`src/rtl/sd_data_sequencer.sv`:
```
// SD host DATA-path sequencer: latches a transfer request, steps each block
// through FIFO readiness and the physical layer, and supervises per-phase timeouts.
module sd_data_sequencer #(
  parameter int BLOCKS_W  = 8,
  parameter int TIMEOUT_W = 16
) (
  input  logic                 Clock,
  input  logic                 Reset,
  input  logic                 NewData,
  input  logic                 WriteRead,
  input  logic [BLOCKS_W-1:0]  Blocks,
  input  logic                 MultipleData,
  input  logic                 Timeout_enable,
  input  logic [TIMEOUT_W-1:0] Timeout_reg,
  input  logic                 FIFO_ok,
  input  logic                 Serial_ready,
  input  logic                 Complete,
  output logic                 Send,
  output logic                 Idle,
  output logic                 Timeout,
  output logic                 Data_transfer_complete,
  output logic                 Busy,
  output logic                 Dir,
  output logic [BLOCKS_W-1:0]  Blocks_left
);

  typedef enum logic [2:0] {
    S_IDLE, S_SETUP, S_FIFO_WAIT, S_TRANSFER, S_DONE, S_TOUT
  } state_t;

  state_t               state_q;
  logic                 send_q, idle_q, tout_q, dtc_q, busy_q, dir_q;
  logic                 ten_q;
  logic [TIMEOUT_W-1:0] treg_q;
  logic [TIMEOUT_W-1:0] timer_q;
  logic [BLOCKS_W-1:0]  blocks_left_q;

  logic [TIMEOUT_W-1:0] timer_inc;
  logic                 expired;
  logic                 block_start;

  // The phase lasts exactly treg_q cycles: expiry fires when the timer,
  // cleared on phase entry, reaches treg_q-1 at a clock edge.
  assign timer_inc   = (timer_q == '1) ? timer_q : timer_q + TIMEOUT_W'(1);
  assign expired     = ten_q && (treg_q != '0) && (timer_q == treg_q - TIMEOUT_W'(1));
  // A block starts only when FIFO_ok and Serial_ready are both high at the same edge;
  // neither is a held request, so a one-sided high is simply waited out.
  assign block_start = FIFO_ok && Serial_ready;

  always_ff @(posedge Clock) begin
    if (Reset) begin
      state_q       <= S_IDLE;
      send_q        <= 1'b0;
      idle_q        <= 1'b1;
      tout_q        <= 1'b0;
      dtc_q         <= 1'b0;
      busy_q        <= 1'b0;
      dir_q         <= 1'b0;
      ten_q         <= 1'b0;
      treg_q        <= '0;
      timer_q       <= '0;
      blocks_left_q <= '0;
    end else begin
      send_q <= 1'b0;
      tout_q <= 1'b0;
      dtc_q  <= 1'b0;
      case (state_q)
        S_IDLE: begin
          if (NewData) begin
            dir_q         <= WriteRead;
            ten_q         <= Timeout_enable;
            treg_q        <= Timeout_reg;
            blocks_left_q <= MultipleData ? Blocks : BLOCKS_W'(1);
            busy_q        <= 1'b1;
            state_q       <= S_SETUP;
          end
        end
        S_SETUP: begin
          timer_q <= '0;
          if (blocks_left_q == '0) begin
            dtc_q   <= 1'b1;
            state_q <= S_DONE;
          end else begin
            state_q <= S_FIFO_WAIT;
          end
        end
        S_FIFO_WAIT: begin
          if (block_start) begin
            send_q  <= 1'b1;
            idle_q  <= 1'b0;
            timer_q <= '0;
            state_q <= S_TRANSFER;
          end else if (expired) begin
            tout_q  <= 1'b1;
            state_q <= S_TOUT;
          end else begin
            timer_q <= timer_inc;
          end
        end
        S_TRANSFER: begin
          if (Complete) begin
            blocks_left_q <= blocks_left_q - BLOCKS_W'(1);
            idle_q        <= 1'b1;
            timer_q       <= '0;
            if (blocks_left_q == BLOCKS_W'(1)) begin
              dtc_q   <= 1'b1;
              state_q <= S_DONE;
            end else begin
              state_q <= S_FIFO_WAIT;
            end
          end else if (expired) begin
            idle_q  <= 1'b1;
            tout_q  <= 1'b1;
            state_q <= S_TOUT;
          end else begin
            timer_q <= timer_inc;
          end
        end
        S_DONE, S_TOUT: begin
          busy_q  <= 1'b0;
          state_q <= S_IDLE;
        end
        default: begin
          busy_q  <= 1'b0;
          idle_q  <= 1'b1;
          state_q <= S_IDLE;
        end
      endcase
    end
  end

  assign Send                   = send_q;
  assign Idle                   = idle_q;
  assign Timeout                = tout_q;
  assign Data_transfer_complete = dtc_q;
  assign Busy                   = busy_q;
  assign Dir                    = dir_q;
  assign Blocks_left            = blocks_left_q;

endmodule

```
`config.mk`:
```
export PLATFORM = asap7
export DESIGN_NAME = sd_data_sequencer
export DESIGN_NICKNAME = d
export VERILOG_FILES = /design/src/rtl/sd_data_sequencer.sv
export SDC_FILE = /design/constraint.sdc
export NUM_CORES = 1
export LEC_CHECK = 0
export BUFFER_PORTS_ARGS = -buffer_cell BUFx4_ASAP7_75t_R
export CORE_AREA = 1.2 1.2 14 14.2
export CORNER = TC
export CTS_CLUSTER_SIZE = 30
export DETAILED_ROUTE_END_ITERATION = 16
export DIE_AREA = 0 0 15.2 15.4
export PLACE_DENSITY = 0.56
export SETUP_SLACK_MARGIN = 40.0
export SYNTH_ARGS = -nofsm -noshare
export SYNTH_HDL_FRONTEND = slang
export SYNTH_SLANG_ARGS = --single-unit
```
`constraint.sdc`:
```
# times in ps, capacitances in fF
create_clock -name Clock -period 499 [get_ports Clock]
set_input_delay 24.95 -clock Clock [delete_from_list [all_inputs] [get_ports Clock]]
set_output_delay 24.95 -clock Clock [all_outputs]
set_load 10 [all_outputs]
```
`asap7_excerpts/config.mk`:
```
# From asap7/config.mk (excerpt)
# A value set with ?= is a default, which the design's own settings replace.
export DONT_USE_CELLS          = *x1p*_ASAP7* *xp*_ASAP7*
export DONT_USE_CELLS          += SDF* ICG*
export IO_PLACER_H             ?= M4
export IO_PLACER_V             ?= M5
export MIN_ROUTING_LAYER       ?= M2
export MIN_CLK_ROUTING_LAYER   ?= M4
export MAX_ROUTING_LAYER       ?= M7
```
`asap7_excerpts/tech.lef`:
```
# From asap7/lef/asap7_tech_1x_201209.lef (excerpt)
LAYER M1
  TYPE ROUTING ;
  DIRECTION VERTICAL ;
  PITCH 0.036 ;
  WIDTH 0.018 ;
END M1
LAYER M2
  TYPE ROUTING ;
  DIRECTION HORIZONTAL ;
  WIDTH 0.018 ;
  PITCH 0.045 0.036 ;
END M2
LAYER M3
  TYPE ROUTING ;
  DIRECTION VERTICAL ;
  PITCH 0.036 ;
  WIDTH 0.018 ;
END M3
LAYER M4
  TYPE ROUTING ;
  DIRECTION HORIZONTAL ;
  PITCH 0.048 ;
  WIDTH 0.024 ;
END M4
LAYER M5
  TYPE ROUTING ;
  DIRECTION VERTICAL ;
  PITCH 0.048 ;
  WIDTH 0.024 ;
END M5
LAYER M6
  TYPE ROUTING ;
  DIRECTION HORIZONTAL ;
  PITCH 0.064 ;
  WIDTH 0.032 ;
END M6
LAYER M7
  TYPE ROUTING ;
  DIRECTION VERTICAL ;
  PITCH 0.064 ;
  WIDTH 0.032 ;
  TYPE ROUTING ;
  DIRECTION VERTICAL ;
END M7
# From asap7/lef/asap7sc7p5t_28_R_1x_220121a.lef (excerpt)
SITE asap7sc7p5t
  CLASS CORE ;
  SIZE 0.054 BY 0.270 ;
END asap7sc7p5t
```
`asap7_excerpts/setRC.tcl`:
```
# From asap7/setRC.tcl (excerpt)
# kohm/um and fF/um, for estimates until the routed wires are extracted.
set_layer_rc -layer M2 -resistance 4.62311E-02 -capacitance 1.84542E-01
set_layer_rc -layer M3 -resistance 3.63251E-02 -capacitance 1.53955E-01
set_layer_rc -layer M4 -resistance 2.03083E-02 -capacitance 1.89434E-01
set_layer_rc -layer M5 -resistance 1.93005E-02 -capacitance 1.71593E-01
set_layer_rc -layer M6 -resistance 1.18619E-02 -capacitance 1.76146E-01
set_layer_rc -layer M7 -resistance 1.25311E-02 -capacitance 1.47030E-01
set_wire_rc -signal -resistance 3.23151E-02 -capacitance 1.73323E-01
set_wire_rc -clock -resistance 5.13971E-02 -capacitance 1.44549E-01
```
`asap7_excerpts/cells.lib`:
```
/* Parts of the Liberty data used for synthesis and timing (excerpt, values as in the source).
   Cells: for some kinds of gate, the type with the most instances after synthesis (run 1). It also
   covers part of the worst setup path after synthesis (run 1). Some of that path's arcs have their
   delay table, with only the index points near the path's slews and loads. Where several tables fit
   an arc's edges, the slowest sets its delay; tables that set no delay on this path are left out.
   The other tables are samples, cut to their first index points. All files have the units and
   conditions of the first. Everything else is left out. */
/* asap7/lib/NLDM/asap7sc7p5t_AO_RVT_TT_nldm_211120.lib.gz */
library (asap7sc7p5t_AO_RVT_TT_nldm_211120) {
  delay_model : table_lookup;
  capacitive_load_unit (1,ff);
  leakage_power_unit : "1pW";
  time_unit : "1ps";
  voltage_unit : "1V";
  input_threshold_pct_fall : 50;
  input_threshold_pct_rise : 50;
  nom_temperature : 25;
  nom_voltage : 0.7;
  output_threshold_pct_fall : 50;
  output_threshold_pct_rise : 50;
  slew_lower_threshold_pct_fall : 10;
  slew_lower_threshold_pct_rise : 10;
  slew_upper_threshold_pct_fall : 90;
  slew_upper_threshold_pct_rise : 90;
  operating_conditions (PVT_0P7V_25C) {
    process : 1;
    temperature : 25;
    voltage : 0.7;
  }
  cell (AO21x1_ASAP7_75t_R) {
    area : 0.08748;
    leakage_power () {
      value : 121.333;
    }
    pin (Y) {
      direction : output;
      function : "(A1 * A2) + (B)";
      max_capacitance : 46.08;
    }
    pin (A1) {
      direction : input;
      capacitance : 0.556025;
    }
    pin (A2) {
      direction : input;
      capacitance : 0.57002;
    }
    pin (B) {
      direction : input;
      capacitance : 0.570737;
    }
  }
}
/* asap7/lib/NLDM/asap7sc7p5t_INVBUF_RVT_TT_nldm_220122.lib.gz */
library (asap7sc7p5t_INVBUF_RVT_TT_nldm_211120) {
  lu_table_template (delay_template_7x7_x1) {
    variable_1 : input_net_transition;
    variable_2 : total_output_net_capacitance;
  }
  cell (BUFx6f_ASAP7_75t_R) {
    area : 0.1458;
    pin (Y) {
      direction : output;
      function : "A";
      max_capacitance : 184.32;
      timing () {
        related_pin : "A";
        timing_sense : positive_unate;
        timing_type : combinational;
        cell_rise (delay_template_7x7_x1) {
          index_1 ("5, 10, 20, 40");
          index_2 ("2.88, 5.76");
          values ( \
            "14.6889, 17.1104", \
            "16.4199, 18.8364", \
            "19.7255, 22.1322", \
            "24.7103, 27.1907" \
          );
        }
      }
    }
    pin (A) {
      direction : input;
      capacitance : 1.20287;
    }
  }
  cell (INVx1_ASAP7_75t_R) {
    area : 0.04374;
    leakage_power () {
      value : 51.1588;
    }
    pin (Y) {
      direction : output;
      function : "!A";
      max_capacitance : 46.08;
    }
    pin (A) {
      direction : input;
      capacitance : 0.619928;
    }
  }
}
/* asap7/lib/NLDM/asap7sc7p5t_OA_RVT_TT_nldm_211120.lib.gz */
library (asap7sc7p5t_OA_RVT_TT_nldm_211120) {
  lu_table_template (delay_template_7x7_x1) {
    variable_1 : input_net_transition;
    variable_2 : total_output_net_capacitance;
  }
  cell (OA211x2_ASAP7_75t_R) {
    area : 0.11664;
    leakage_power () {
      value : 158.446;
    }
    pin (Y) {
      direction : output;
      function : "(A1 * B * C) + (A2 * B * C)";
      max_capacitance : 92.16;
      timing () {
        related_pin : "A2";
        timing_sense : positive_unate;
        timing_type : combinational;
        cell_fall (delay_template_7x7_x1) {
          index_1 ("20, 40");
          index_2 ("1.44, 2.88, 5.76");
          values ( \
            "35.7935, 39.7477, 46.1009", \
            "42.454, 46.3592, 52.7151" \
          );
        }
      }
    }
    pin (A1) {
      direction : input;
      capacitance : 0.488092;
    }
    pin (A2) {
      direction : input;
      capacitance : 0.516908;
    }
    pin (B) {
      direction : input;
      capacitance : 0.393812;
    }
    pin (C) {
      direction : input;
      capacitance : 0.404454;
    }
  }
}
/* asap7/lib/NLDM/asap7sc7p5t_SEQ_RVT_TT_nldm_220123.lib */
library (asap7sc7p5t_SEQ_RVT_TT_nldm_220123) {
  lu_table_template (delay_template_7x7) {
    variable_1 : input_net_transition;
    variable_2 : total_output_net_capacitance;
  }
  power_lut_template (passive_power_template_7x1) {
    variable_1 : input_transition_time;
  }
  cell (DFFHQNx1_ASAP7_75t_R) {
    area : 0.2916;
    leakage_power () {
      value : 229.737;
    }
    pin (QN) {
      direction : output;
      function : "IQN";
      max_capacitance : 46.08;
      timing () {
        related_pin : "CLK";
        timing_sense : non_unate;
        timing_type : rising_edge;
        cell_rise (delay_template_7x7) {
          index_1 ("5, 10");
          index_2 ("1.44, 2.88, 5.76, 11.52");
          values ( \
            "51.7585, 59.6949, 73.0025, 96.6372", \
            "53.4897, 61.4278, 74.7336, 98.3684" \
          );
        }
      }
    }
    pin (CLK) {
      direction : input;
      capacitance : 0.474736;
      internal_power () {
        when : "(!D * !QN)";
        fall_power (passive_power_template_7x1) {
          index_1 ("5, 10, 20");
          values ( \
            "0.573837, 0.570405, 0.564506" \
          );
        }
      }
    }
    pin (D) {
      direction : input;
      capacitance : 0.558822;
    }
    ff (IQN,IQNN) {
      clocked_on : "CLK";
      next_state : "!D";
    }
  }
}
/* asap7/lib/NLDM/asap7sc7p5t_SIMPLE_RVT_TT_nldm_211120.lib.gz */
library (asap7sc7p5t_SIMPLE_RVT_TT_nldm_211120) {
  lu_table_template (delay_template_7x7_x1) {
    variable_1 : input_net_transition;
    variable_2 : total_output_net_capacitance;
  }
  cell (AND5x1_ASAP7_75t_R) {
    area : 0.11664;
    pin (Y) {
      direction : output;
      function : "(A * B * C * D * E)";
      max_capacitance : 368.64;
      timing () {
        related_pin : "B";
        timing_sense : positive_unate;
        timing_type : combinational;
        cell_rise (delay_template_7x7_x1) {
          index_1 ("10, 20, 40");
          index_2 ("5.76, 11.52, 23.04");
          values ( \
            "58.3083, 81.8358, 127.496", \
            "60.5569, 84.0896, 129.775", \
            "64.9931, 88.5397, 134.219" \
          );
        }
      }
    }
    pin (A) {
      direction : input;
      capacitance : 0.515454;
    }
    pin (B) {
      direction : input;
      capacitance : 0.467662;
    }
    pin (C) {
      direction : input;
      capacitance : 0.466734;
    }
    pin (D) {
      direction : input;
      capacitance : 0.468173;
    }
    pin (E) {
      direction : input;
      capacitance : 0.505024;
    }
  }
  cell (NAND2x1_ASAP7_75t_R) {
    area : 0.08748;
    leakage_power () {
      value : 91.2355;
    }
    pin (Y) {
      direction : output;
      function : "(!A) + (!B)";
      max_capacitance : 46.08;
    }
    pin (A) {
      direction : input;
      capacitance : 0.990183;
    }
    pin (B) {
      direction : input;
      capacitance : 0.990331;
    }
  }
  cell (NOR3x1_ASAP7_75t_R) {
    area : 0.16038;
    pin (Y) {
      direction : output;
      function : "(!A * !B * !C)";
      max_capacitance : 46.08;
      timing () {
        related_pin : "B";
        timing_sense : negative_unate;
        timing_type : combinational;
        cell_rise (delay_template_7x7_x1) {
          index_1 ("10, 20");
          index_2 ("0.72, 1.44");
          values ( \
            "12.7864, 15.692", \
            "15.1788, 18.3247" \
          );
        }
      }
    }
    pin (A) {
      direction : input;
      capacitance : 1.31584;
    }
    pin (B) {
      direction : input;
      capacitance : 1.27821;
    }
    pin (C) {
      direction : input;
      capacitance : 1.2352;
    }
  }
  cell (OR5x1_ASAP7_75t_R) {
    area : 0.11664;
    pin (Y) {
      direction : output;
      function : "(A) + (B) + (C) + (D) + (E)";
      max_capacitance : 46.08;
      timing () {
        related_pin : "B";
        timing_sense : positive_unate;
        timing_type : combinational;
        cell_fall (delay_template_7x7_x1) {
          index_1 ("10, 20");
          index_2 ("1.44, 2.88");
          values ( \
            "45.8883, 53.1285", \
            "48.015, 55.2629" \
          );
        }
      }
    }
    pin (A) {
      direction : input;
      capacitance : 0.516661;
    }
    pin (B) {
      direction : input;
      capacitance : 0.469667;
    }
    pin (C) {
      direction : input;
      capacitance : 0.468006;
    }
    pin (D) {
      direction : input;
      capacitance : 0.468636;
    }
    pin (E) {
      direction : input;
      capacitance : 0.505944;
    }
  }
  cell (XNOR2x2_ASAP7_75t_R) {
    area : 0.16038;
    pin (Y) {
      direction : output;
      function : "(A * B) + (!A * !B)";
      max_capacitance : 92.16;
      timing () {
        related_pin : "A";
        timing_sense : negative_unate;
        timing_type : combinational;
        when : "!B";
        cell_fall (delay_template_7x7_x1) {
          index_1 ("10, 20, 40, 80");
          index_2 ("1.44, 2.88");
          values ( \
            "35.4331, 39.0641", \
            "38.5392, 42.1549", \
            "43.2003, 46.8208", \
            "49.7252, 53.332" \
          );
        }
      }
    }
    pin (A) {
      direction : input;
      capacitance : 0.972655;
    }
    pin (B) {
      direction : input;
      capacitance : 0.940348;
    }
  }
}
```
* Word level (Yosys, flattened, before mapping)
Index checks and enable logic that the tools add are counted.
** Cells by class
- Add/subtract/negate cells :: 3
- Eq/ne operators :: 12
- Multiplexer cells :: 31
- Bitwise gates (word level) :: 3
- Reductions and logical operators :: 15
** Operators by type and width (count)
- $mux 16 :: 4
- $pmux 16 s3 :: 1
- $mux 8 :: 3
- $mux 3 :: 6
- $add 16x1->16 const B :: 1
- $eq 16x16->1 :: 1
- $eq 16x16->1 const B :: 1
- $pmux 8 s2 :: 1
- $reduce_bool 16->1 :: 1
- $sub 16x1->16 const B :: 1
- $pmux 3 s4 :: 1
- $mux 1 :: 11
- $eq 8x1->1 const B :: 1
- $logic_not 8->1 :: 1
- $sub 8x1->8 const B :: 1
- $eq 3x2->1 const B :: 2
- $eq 3x3->1 const B :: 2
- $ne 2x2->1 const B :: 3
- $pmux 1 s2 :: 3
- $reduce_and 3->1 :: 2
- $reduce_and 2->1 :: 2
- $reduce_or 4->1 :: 1
- $eq 3x1->1 const B :: 1
- $logic_and 1x1->1 :: 3
- other kinds (8) :: 10
** Word-level totals
- Register bits :: 50
- Input bits :: 33
- Output and inout port bits :: 14
- Word-level logic and storage cells :: 75

* Depth between registers and ports, before layout
Gate-level depths: netlist (run 1).
- Depth after elaboration :: 6
- Gate-level depth with buffers :: 12
- Mapped depth without buffers :: 8

* Worst setup path before layout (run 1)
No wires, ideal clock.
- Path kind :: register to register
- Start point :: register treg_q[1]
- End point :: register state_q[0]
- Library setup time :: 21.6 ps
- Data arrival time :: 356.3 ps
- Data required time :: 477.4 ps
- Path slack :: 121.1 ps
- Stages on the path, launching flop included :: 10
- Path buffers :: 1
- Period minus slack after synthesis :: 377.9 ps
- Cell sequence :: DFFHQNx1 -> AND3x1 -> BUFx6f -> AND5x1 -> XNOR2x2 -> OR3x1 -> OR5x1 -> OA211x2 -> OA21x2 -> NOR3x1
** On the way
- Cells in the longest elaborated chain, start to end :: 6
- Elaborated cells between the ends (all ways) :: 9
- Those cells by class :: 1 x add/sub; 1 x eq/ne; 4 x mux; 3 x reduce/logical
** RTL lines
- start: declaration :: RTL line 34 : logic [TIMEOUT_W-1:0] treg_q;
- start signal: assignment :: RTL line 72 : treg_q <= Timeout_reg;
- $sub 16x1->16 / $reduce_bool 16->1 (equally long branches) :: RTL line 45 : assign expired = ten_q && (treg_q != '0) && (timer_q == treg_q - TIMEOUT_W'(1));
- $eq 16x16->1 / $logic_and 1x1->1 (equally long branches) :: RTL line 45
- $logic_and 1x1->1 * :: RTL line 45
- $mux 3 *
- $mux 3 (on tied branches)
- $pmux 3 s4 *
- end signal: assignment :: RTL line 52 : state_q <= S_IDLE;
- end signal: assignment :: RTL line 75 : state_q <= S_SETUP;
- end signal: assignment :: RTL line 82 : state_q <= S_DONE;
- end: declaration :: RTL line 31 : state_t state_q;
Every way passes the cells marked *; elsewhere a longest branch is shown, timed or not.
A chain may end at the register's enable or synchronous reset.

* Final worst setup path (run 1)
- Start point :: register treg_q[2]
- End point :: register timer_q[11]
** On the way
- Cells in the longest elaborated chain, start to end :: 6
- Elaborated cells between the ends (all ways) :: 9
- Those cells by class :: 1 x add/sub; 1 x eq/ne; 4 x mux; 3 x reduce/logical
** RTL lines
- $sub 16x1->16 / $reduce_bool 16->1 (equally long branches) :: RTL line 45
- $eq 16x16->1 / $logic_and 1x1->1 (equally long branches) :: RTL line 45
- $logic_and 1x1->1 * :: RTL line 45
- $mux 16 *
- $mux 16 (on tied branches)
- $pmux 16 s3 *
- end signal: assignment :: RTL line 97 : timer_q <= timer_inc;
- end signal: assignment :: RTL line 116 : timer_q <= timer_inc;
- end: declaration :: RTL line 35 : logic [TIMEOUT_W-1:0] timer_q;
Marked as above.

* Cells and area after synthesis (run 1), for the excerpt's cell types
** Instances and area
- DFFHQNx1 :: count 50, area of all instances 14.580 um^2
- INVx1 :: count 38, area of all instances 1.662 um^2
- NAND2x1 :: count 32, area of all instances 2.799 um^2
- OA211x2 :: count 28, area of all instances 3.266 um^2
- AO21x1 :: count 27, area of all instances 2.362 um^2
- XNOR2x2 :: count 18, area of all instances 2.887 um^2
- NOR3x1 :: count 6, area of all instances 0.962 um^2
- BUFx6f :: count 5, area of all instances 0.729 um^2
- AND5x1 :: count 5, area of all instances 0.583 um^2
- OR5x1 :: count 5, area of all instances 0.583 um^2
- types not in the excerpt (28) :: count 190, area of all instances 20.514 um^2
- total :: count 404, area of all instances 50.928 um^2

* Slew, load and delay along the worst setup path after synthesis (run 1)
No wires, ideal clock.
** Start of the path
- Path kind :: register to register
- Launch clock arrival :: 0.0 ps
** Arc by arc
- DFFHQNx1 :: pins CLK -> QN, edge in and out rise -> rise, input slew 0.0 ps, fanout 6, load capacitance 4.49 fF, arc delay 65.4 ps, output arrival 65.4 ps
- AND3x1 :: pins B -> Y, edge in and out rise -> rise, input slew 50.3 ps, fanout 1, load capacitance 1.20 fF, arc delay 34.3 ps, output arrival 99.7 ps
- BUFx6f :: pins A -> Y, edge in and out rise -> rise, input slew 17.7 ps, fanout 9, load capacitance 5.23 fF, arc delay 20.9 ps, output arrival 120.7 ps
- AND5x1 :: pins B -> Y, edge in and out rise -> rise, input slew 12.1 ps, fanout 2, load capacitance 1.91 fF, arc delay 43.1 ps, output arrival 163.7 ps
- XNOR2x2 :: pins A -> Y, edge in and out rise -> fall, input slew 26.9 ps, fanout 2, load capacitance 1.79 fF, arc delay 41.0 ps, output arrival 204.8 ps
- OR3x1 :: pins C -> Y, edge in and out fall -> fall, input slew 13.2 ps, fanout 1, load capacitance 0.47 fF, arc delay 28.5 ps, output arrival 233.2 ps
- OR5x1 :: pins B -> Y, edge in and out fall -> fall, input slew 10.3 ps, fanout 4, load capacitance 2.14 fF, arc delay 49.4 ps, output arrival 282.7 ps
- OA211x2 :: pins A2 -> Y, edge in and out fall -> fall, input slew 26.4 ps, fanout 1, load capacitance 0.58 fF, arc delay 35.6 ps, output arrival 318.3 ps
- OA21x2 :: pins A2 -> Y, edge in and out fall -> fall, input slew 12.7 ps, fanout 1, load capacitance 1.28 fF, arc delay 25.6 ps, output arrival 343.8 ps
- NOR3x1 :: pins B -> Y, edge in and out fall -> rise, input slew 11.4 ps, fanout 1, load capacitance 0.56 fF, arc delay 12.5 ps, output arrival 356.3 ps
** At the end point
- Data arrival time :: 356.3 ps
- Data required time :: 477.4 ps
- Path slack :: 121.1 ps

==> results of run 1 <==
final cells by class:
cell class	instances	area share [%]
Timing Repair Buffer	62	10.1
Clock inverter	1	0.126
Tap cell	94	4.72
Sequential cell	50	25.1
Multi-Input combinational cell	292	56.0
Clock buffer	6	1.08
Inverter	38	2.86
worst max-delay path, stage by stage (launching register included):
cell and delay, ps:
DFFHQNx1 81, AND3x1 56, AND4x1 70, NOR3x1 33, OA31x2 30, AND5x2 27
AO21x2 44, OR5x1 56, OAI21x1 10
synthesized netlist by cell type, types with 10 or more instances:
master / instances
NAND2x1: 32
AND4x1: 10
BUFx2: 18
OR3x1: 23
DFFHQNx1: 50
INVx1: 38
AO21x1: 27
OR2x2: 12
XNOR2x2: 18
AND3x1: 24
OA21x2: 13
OA211x2: 28
AND2x2: 14
OAI21x1: 12
cells by family (layout without fill, tap and decap cells):
kind of cell | Yosys count | count (layout) | share of synthesized area [%]
AOI/OAI and AO/OA | 112 | 112 | 25.8
DFF | 50 | 50 | 28.6
xor gates and xnor gates | 22 | 22 | 6.93
and+or+nand+nor | 158 | 158 | 31.1
buffers and inverters | 62 | 107 | 7.50
metrics by stage:
step | setup WS [ps] | power, mW | util [%] | area [µm²] | hold slack [ps]
6_report | 75.8 | 0.396 | 35.9 | 58.1 | 3.21
5_1_grt | 61.9 | 0.411 | 35.9 | 58.1 | 1.53
4_1_cts | 76.4 | 0.398 | 35.9 | 58.1 | 1.48
3_5_place_dp | 77.1 | 0.338 | 34.8 | 56.3 | 68.3
3_3_place_gp | 84.0 | 0.337 | 34.8 | 56.3 | 68.1
2_1_floorplan | 121 | 0.317 | - | 50.9 | 44.4
power groups by stage:
stage | Sequential [mW] | Combinational (mW) | Clock, mW
finish | 0.156 | 0.178 | 0.0613
global route | 0.158 | 0.187 | 0.0660
CTS | 0.157 | 0.179 | 0.0631
detailed placement | 0.162 | 0.176 | 0
global placement | 0.162 | 0.176 | 0
floorplan | 0.153 | 0.164 | 0
worst paths after layout:
check                  from           to  slack, ps  cells after the start
setup / recovery  treg_q[2]  timer_q[11]         76                      8
hold / removal        Reset   timer_q[1]          3                      3
setup reg to reg  treg_q[2]  timer_q[11]         76                      8
hold reg to reg         Dir          Dir         76                      2
metal layers:
layer / up-vias / routed length [µm] / share of wire (%)
M5: 0 / 35 / 3.2
M3: 168 / 504 / 47
M7: - / 0 / 0
M1: 1539 / - / -
M4: 26 / 83 / 7.7
M6: 0 / 0 / 0
M2: 2071 / 458 / 42
==> qor.txt, run 1 <==
post-DP HPWL -> 829 µm
CTS sink count -> 50
final-layout fill cell count -> 766
Max Freq -> 2360 MHz
Leak Pwr -> 49.5 nW
Vias/cell -> 7.01
Final Max Tran Viols -> 0
top cell type's share of synthesized area -> 28.6%
final period utilization -> 84.8%
Data arrival, critical path -> 470 ps
DRC viols -> 0
critical path endpoint category -> register
Ys Warns -> 1
unrepaired setup endpoints after global routing -> no
Initial Utilization -> 31.5%
port bufs -> 46
Core Box Area -> 162 µm²
Mapped Area -> 50.9 µm²
Max Cap Violations -> 0
Clock Skew -> 3.93 ps
placed insts -> 521
switching share of power -> 37.8%
Post-Syn Nets -> 437
drt first-iter violations -> 84
Synth Area per Inst -> 0.126 µm²
worst rel slew slack -> 29.1%
total congestion overflow -> 0
CTS Root Cell -> BUFx4
clock slew at reported path FFs -> 28 ps
status -> finished, final reports clean
GR Util M2 -> 13.1%
cell taking the most area after synthesis -> DFFHQNx1
ANT cells -> 0
Main synth FF type -> DFFHQNx1
chip height -> 15.4 µm
maximum vdd drop -> 0.00148 V
DR WL/cell -> 1.99 µm
Mapped Cells -> 404
maximum root-to-sink buffer count -> 2
Die ar. -> 234 µm²
Worst Hold Class -> in -> reg
Seq cells post-synth -> 50
post-route insts no fill -> 543
area occupied by multi-input gates -> 32.5 µm²
library cells used by synthesis -> 38
Combinational Power Share -> 45.0%
most common cell after layout, fill and taps aside -> BUFx4
synth top area cells -> DFFHQNx1, OA211x2, XNOR2x2
via count -> 3,804
register area -> 14.6 µm²
Internal Power -> 0.246 mW
share of power burned in registers -> 39.5%
die width -> 15.2 µm
commonest non-fill, non-tap cells in the layout -> BUFx4, DFFHQNx1, INVx1
startpoint types -> register
Psw -> 0.150 mW
setup TNS -> 0 ps
worst skew pair latency -> 60 ps
first-pass GRT wire length -> 1.72 mm
num ports -> 47
actual slew at the worst max-slew pin -> 227 ps
TritonCTS Buffers -> 5
CTS H-tree depth -> 2
drt first pass iters -> 3
largest net degree at the start of global routing -> 36
nets@finish -> 482
critical-path maximum fanout -> 12
number of routed nets with antenna violations -> 0
Global Route M4 Usage -> 2.01%
P&R area growth vs syn -> 14.1%
Seq/Total Area, Yosys -> 28.6%
share of cells above drive strength 1 -> 39.2%
CP Class -> reg -> reg
min cycle time layout -> 423 ps
GR Layer Usage M3 -> 10.7%
clock power share -> 15.5%
P per Cell Area -> 6820 nW/µm²
post-cts sizing count -> 0
Post-synth ARST share -> 0%
final setup violation count -> 0
Fin. Hold Viols -> 0
# rows -> 47
cts-stage hold buffer count -> 15
worst path required time -> 546 ps
GRT Total Usage -> 5.65%
TritonCTS clock tree -> built
vias in the first global route -> 3,530
setup bufs post-CTS -> 0
final wirelength -> 1.08 mm
GRT Max-Usage Layer -> M2
RD Place Congestion -> 0.546
Note: power is estimated with default switching activity, not from simulation.
==> inputs of run 2 (changes only) <==
clock period = 415 ps   (was 499 ps; I/O delays follow)
==> run 2 against run 1 <==
  * Count of clock-buffer cells in the layout grew 1
  * Largest cell class unchanged
  * Critical endpoint is now state_q[0]
  * Global-route usage grew 0.11 points
  * Combinational power grew 35%
==> qor.txt, run 2 (synthesized netlist as in run 1, its figures left out) <==
largest net degree at the start of global routing -> 35
Setup crit start -> treg_q[8]
Fin. Hold Viols -> 0
R2R Setup Slk -> 41 ps
Data arrival, critical path -> 421 ps
die width -> 15.2 µm
CTS sink count -> 50
CTS H-tree depth -> 2
ANT cells -> 0
Routed M3 length -> 505 µm
number of routed nets with antenna violations -> 0
Leak Pwr -> 54.7 nW
actual slew at the worst max-slew pin -> 116 ps
DR WL/cell -> 1.91 µm
worst skew pair latency -> 62 ps
CP Class -> reg -> reg
total congestion overflow -> 0
Clock Skew -> 5.20 ps
reg2reg start -> treg_q[8]
R2R depth -> 8
Vias/cell -> 6.85
crit-path cells -> AND4x1 > AND5x1 > XNOR2x2 > OR3x1 > OR5x1 > OA211x2 > OA21x2 > NOR3x1
drt first-iter violations -> 140
RR Endpoint -> state_q[0]
wl on M2 -> 482 µm
Crit-path slowest cell -> DFFHQNx1
TritonCTS clock tree -> built
unrepaired setup endpoints after global routing -> yes
setup TNS -> 0 ps
vias in the first global route -> 3,660
Core Box Area -> 162 µm²
via count -> 3,917
most common cell after layout, fill and taps aside -> BUFx4
first-pass GRT wire length -> 1.78 mm
maximum root-to-sink buffer count -> 2
Critical Path End -> state_q[0]
critical path endpoint category -> register
critical-path maximum fanout -> 5
drt first pass iters -> 4
Max Freq -> 2670 MHz
GRT Total Usage -> 5.76%
P per Cell Area -> 8520 nW/µm²
Max Cap Violations -> 0
chip height -> 15.4 µm
nets@finish -> 510
Die ar. -> 234 µm²
maximum vdd drop -> 0.00242 V
Hold Slack -> 4.76 ps
Final Max Tran Viols -> 0
Initial Utilization -> 31.5%
worst rel slew slack -> 63.9%
M4 WL post-DR -> 73 µm
Worst Hold Class -> in -> reg
RD Place Congestion -> 0.544
crit path buf inv count -> 0
P&R area growth vs syn -> 20.3%
crit-path max cell delay -> 71 ps
final setup violation count -> 0
CTS Root Cell -> BUFx4
commonest non-fill, non-tap cells in the layout -> BUFx4, DFFHQNx1, INVx1
final wirelength -> 1.09 mm
num ports -> 47
port bufs -> 46
TritonCTS Buffers -> 5
share of cells above drive strength 1 -> 43.9%
final worst slack -> 40.8 ps
worst path required time -> 462 ps
delay-heaviest family, CP -> simple AND/OR/NAND/NOR gates
Setup WS pre-CTS -> 23.4 ps
clock slew at reported path FFs -> 32 ps
# rows -> 47
post-DP HPWL -> 842 µm
final period utilization -> 90.2%
startpoint types -> register
min cycle time layout -> 374 ps
status -> finished, final reports clean
cell count along the critical path -> 8
DRC viols -> 0
## run 2: changes by cell type in the layout (fill, tap and decap cells not counted), sizes merged
cell / previous run / this run
BUF: 68 / 96
AO21: 29 / 30
## run 2: repair_timing
| item | in CTS | in global routing |
|---|---|---|
| hold endpoints to repair | 18 | 0 |
| resized for setup | 4 | 2 |
| pin swaps | 1 | 14 |
| cloned | 1 | 0 |
| setup buffers | 6 | 4 |
| setup endpoints to repair | 11 | 10 |
| hold buffers | 16 | 0 |
## run 2: layout make-up
cell class	count	area, µm²
Sequential cell	50	14.6
Tap cell	94	2.74
Multi-Input combinational cell	293	32.9
Inverter	38	1.66
Clock inverter	1	0.117
Clock buffer	7	1.06
Fill cell	811	100
Timing Repair Buffer	89	8.22
## run 2: through the flow
stage	cells	instance area [µm²]	total power, mW	util (%)
2_1_floorplan	404	50.9	0.381	-
3_3_place_gp	537	57.7	0.414	35.7
3_5_place_dp	537	57.7	0.415	35.7
4_1_cts	568	60.7	0.521	37.5
5_1_grt	572	61.3	0.541	37.9
6_report	572	61.3	0.522	37.9
## run 2: metal layers
metal  track usage, %  up-vias  part of all wire [%]
M6                  0        0                     0
M2               13.6     2144                    44
M7                  0        -                     0
M3               10.9      148                    46
M4               1.98       27                   6.7
M5               1.58        0                   2.9
M1                  -     1598                     -
## run 2: tightest hold or removal path, stage by stage
cell and delay [ps]:
BUFx4 22, AND2x2 23, AND3x1 17
## run 2: where the power goes
| group | switching, mW | total, mW | internal (mW) |
|---|---|---|---|
| combinational | 0.123 | 0.240 | 0.117 |
| sequential | 0.0139 | 0.179 | 0.165 |
| clock | 0.0511 | 0.103 | 0.0520 |
| total | 0.188 | 0.522 | 0.333 |
## run 2: worst min path at each step
| stage | cells past startpoint | slack (ps) | startpoint | endpoint |
|---|---|---|---|---|
| global placement | 2 | 64 | Timeout_reg[4] | treg_q[4] |
| CTS | 3 | 3 | Serial_ready | Send |
| finish | 3 | 5 | Serial_ready | Send |
| detailed placement | 2 | 64 | Timeout_reg[4] | treg_q[4] |
| global route | 3 | 2 | Blocks[5] | Blocks_left[5] |
| floorplan | 1 | 40 | Timeout_enable | ten_q |
==> inputs of run 3 (changes only) <==
CTS_BUF_LIST = BUFx4_ASAP7_75t_R   (was default)
RECOVER_POWER = 100   (was default)
==> run 3 against run 2 <==
  * Critical endpoint is now timer_q[12]
  * Clock skew rose by 0.35 ps
  * Non-clock buffer count increased by 1
  * Sequential share of layout area rose by 0.43 points
  * Total power shrank 5.7%
  * Utilization decreased by 0.67 points
  * Wire length increased by 0.73%
  * Worst setup slack lost 7.3 ps
  * Die area unchanged
  * Largest power group unchanged
  * Via count increased by 0.20%
  * Sequential power hardly changed
  * Register-to-register slack worse by 7 ps
  * Count of clock-buffer cells in the layout decreased by 2
==> qor.txt, run 3 (synthesized netlist as in run 1, its figures left out) <==
Max Freq -> 2620 MHz
DR WL/cell -> 1.92 µm
worst path required time -> 464 ps
critical path endpoint category -> register
most common cell after layout, fill and taps aside -> DFFHQNx1
clock slew at reported path FFs -> 32 ps
number of routed nets with antenna violations -> 0
P&R area growth vs syn -> 18.2%
startpoint types -> register
Vias/cell -> 6.85
Core Box Area -> 162 µm²
# rows -> 47
Hold Slack -> 4.59 ps
ANT cells -> 0
CTS Root Cell -> BUFx4
DRC viols -> 0
largest net degree at the start of global routing -> 35
R2R depth -> 8
critical-path maximum fanout -> 6
min cycle time layout -> 382 ps
Worst Hold Class -> in -> reg
Routed M3 length -> 513 µm
RR Endpoint -> timer_q[12]
WHS Endpoint -> Send
nets@finish -> 511
RD Place Congestion -> 0.544
unrepaired setup endpoints after global routing -> yes
post-DP HPWL -> 842 µm
final wirelength -> 1.10 mm
reg2reg start -> treg_q[7]
maximum root-to-sink buffer count -> 2
P per Cell Area -> 8180 nW/µm²
wl on M2 -> 477 µm
CTS sink count -> 50
Initial Utilization -> 31.5%
total congestion overflow -> 0
Leak Pwr -> 52.5 nW
Hold Path Stages -> 3
commonest non-fill, non-tap cells in the layout -> DFFHQNx1, INVx1, BUFx4
M4 WL post-DR -> 77 µm
Fin. Hold Viols -> 0
Max Cap Violations -> 0
chip height -> 15.4 µm
Data arrival, critical path -> 430 ps
total chip power -> 0.492 mW
Clock Skew -> 5.54 ps
TritonCTS clock tree -> built
num ports -> 47
CP Class -> reg -> reg
R2R Setup Slk -> 33 ps
CTS H-tree depth -> 2
via count -> 3,925
status -> finished, final reports clean
share of cells above drive strength 1 -> 43.0%
worst skew pair latency -> 62 ps
final period utilization -> 91.9%
actual slew at the worst max-slew pin -> 157 ps
drt first pass iters -> 4
setup TNS -> 0 ps
die width -> 15.2 µm
first-pass GRT wire length -> 1.79 mm
TritonCTS Buffers -> 5
Die ar. -> 234 µm²
maximum vdd drop -> 0.00238 V
GRT Total Usage -> 5.78%
Placed Instance Area -> 57.7 µm²
final instance area -> 60.2 µm²
HP Start -> Serial_ready
port bufs -> 46
drt first-iter violations -> 122
vias in the first global route -> 3,659
worst rel slew slack -> 51.0%
final setup violation count -> 0
Final Max Tran Viols -> 0
==> run 3: cell types whose count changed in the layout (fill, tap and decap cells not counted), moves of 3 or more <==
| cell | change |
|---|---|
| AO21x1 | +3 |
| AO21x2 | -3 |
| BUFx2 | +18 |
| BUFx3 | -3 |
| BUFx4 | -14 |
==> run 3: layout make-up <==
| type | instances | area, µm² |
|---|---|---|
| repair buffers | 90 | 7.84 |
| inverters | 38 | 1.66 |
| fillers | 819 | 102 |
| flip-flops and latches | 50 | 14.6 |
| clock buffers | 5 | 0.510 |
| clock inverters | 3 | 0.262 |
| multi-input cells | 293 | 32.6 |
| well taps | 94 | 2.74 |
==> run 3: worst max-delay path, stage by stage (launching register included) <==
cell      delay, ps
DFFHQNx1         67
AND5x1           50
AND4x1           53
AND3x1           31
OA31x2           29
AND5x2           39
AND2x2           37
OR5x1            29
AND4x1           31
==> run 3: where the power goes <==
| part | internal (mW) | switching [mW] | total (mW) | leakage [nW] |
|---|---|---|---|---|
| logic | 0.113 | 0.123 | 0.237 | 40.4 |
| registers | 0.165 | 0.0134 | 0.178 | 11.1 |
| clock network | 0.0256 | 0.0514 | 0.0770 | 0.904 |
| total | 0.304 | 0.188 | 0.492 | 52.5 |
==> run 3: what timing repair did <==
action                     in CTS  in global routing
setup endpoints to repair      12                 11
hold buffers                   16                  0
setup buffers                   6                  5
hold endpoints to repair       18                  0
cloned                          1                  0
resized for setup               4                  2
pin swaps                       1                 14
==> run 3: worst max-delay path by stage <==
| stage | endpoint | slack [ps] | startpoint | depth (start not counted) |
|---|---|---|---|---|
| 6_report | timer_q[12] | 33 | treg_q[7] | 8 |
| 3_3_place_gp | state_q[0] | 30 | treg_q[7] | 9 |
| 4_1_cts | state_q[0] | 38 | treg_q[8] | 8 |
| 5_1_grt | timer_q[12] | 18 | treg_q[7] | 8 |
| 3_5_place_dp | timer_q[11] | 23 | treg_q[7] | 9 |
| 2_1_floorplan | timer_q[8] | 39 | treg_q[2] | 12 |
==> run 3: routing by layer <==
layer  track usage [%]  share of wire [%]
M2                13.6                 43
M4                1.98                7.0
M6                   0                  0
M5                1.52                2.9
M3                11.0                 47
M7                   0                  0
==> run 3: through the flow <==
stage | setup WS (ps) | util (%) | instances
2_1_floorplan | 39.4 | - | 404
3_3_place_gp | 30.4 | 35.7 | 537
3_5_place_dp | 23.4 | 35.7 | 537
4_1_cts | 37.8 | 37.3 | 568
5_1_grt | 18.3 | 37.2 | 573
6_report | 33.5 | 37.2 | 573
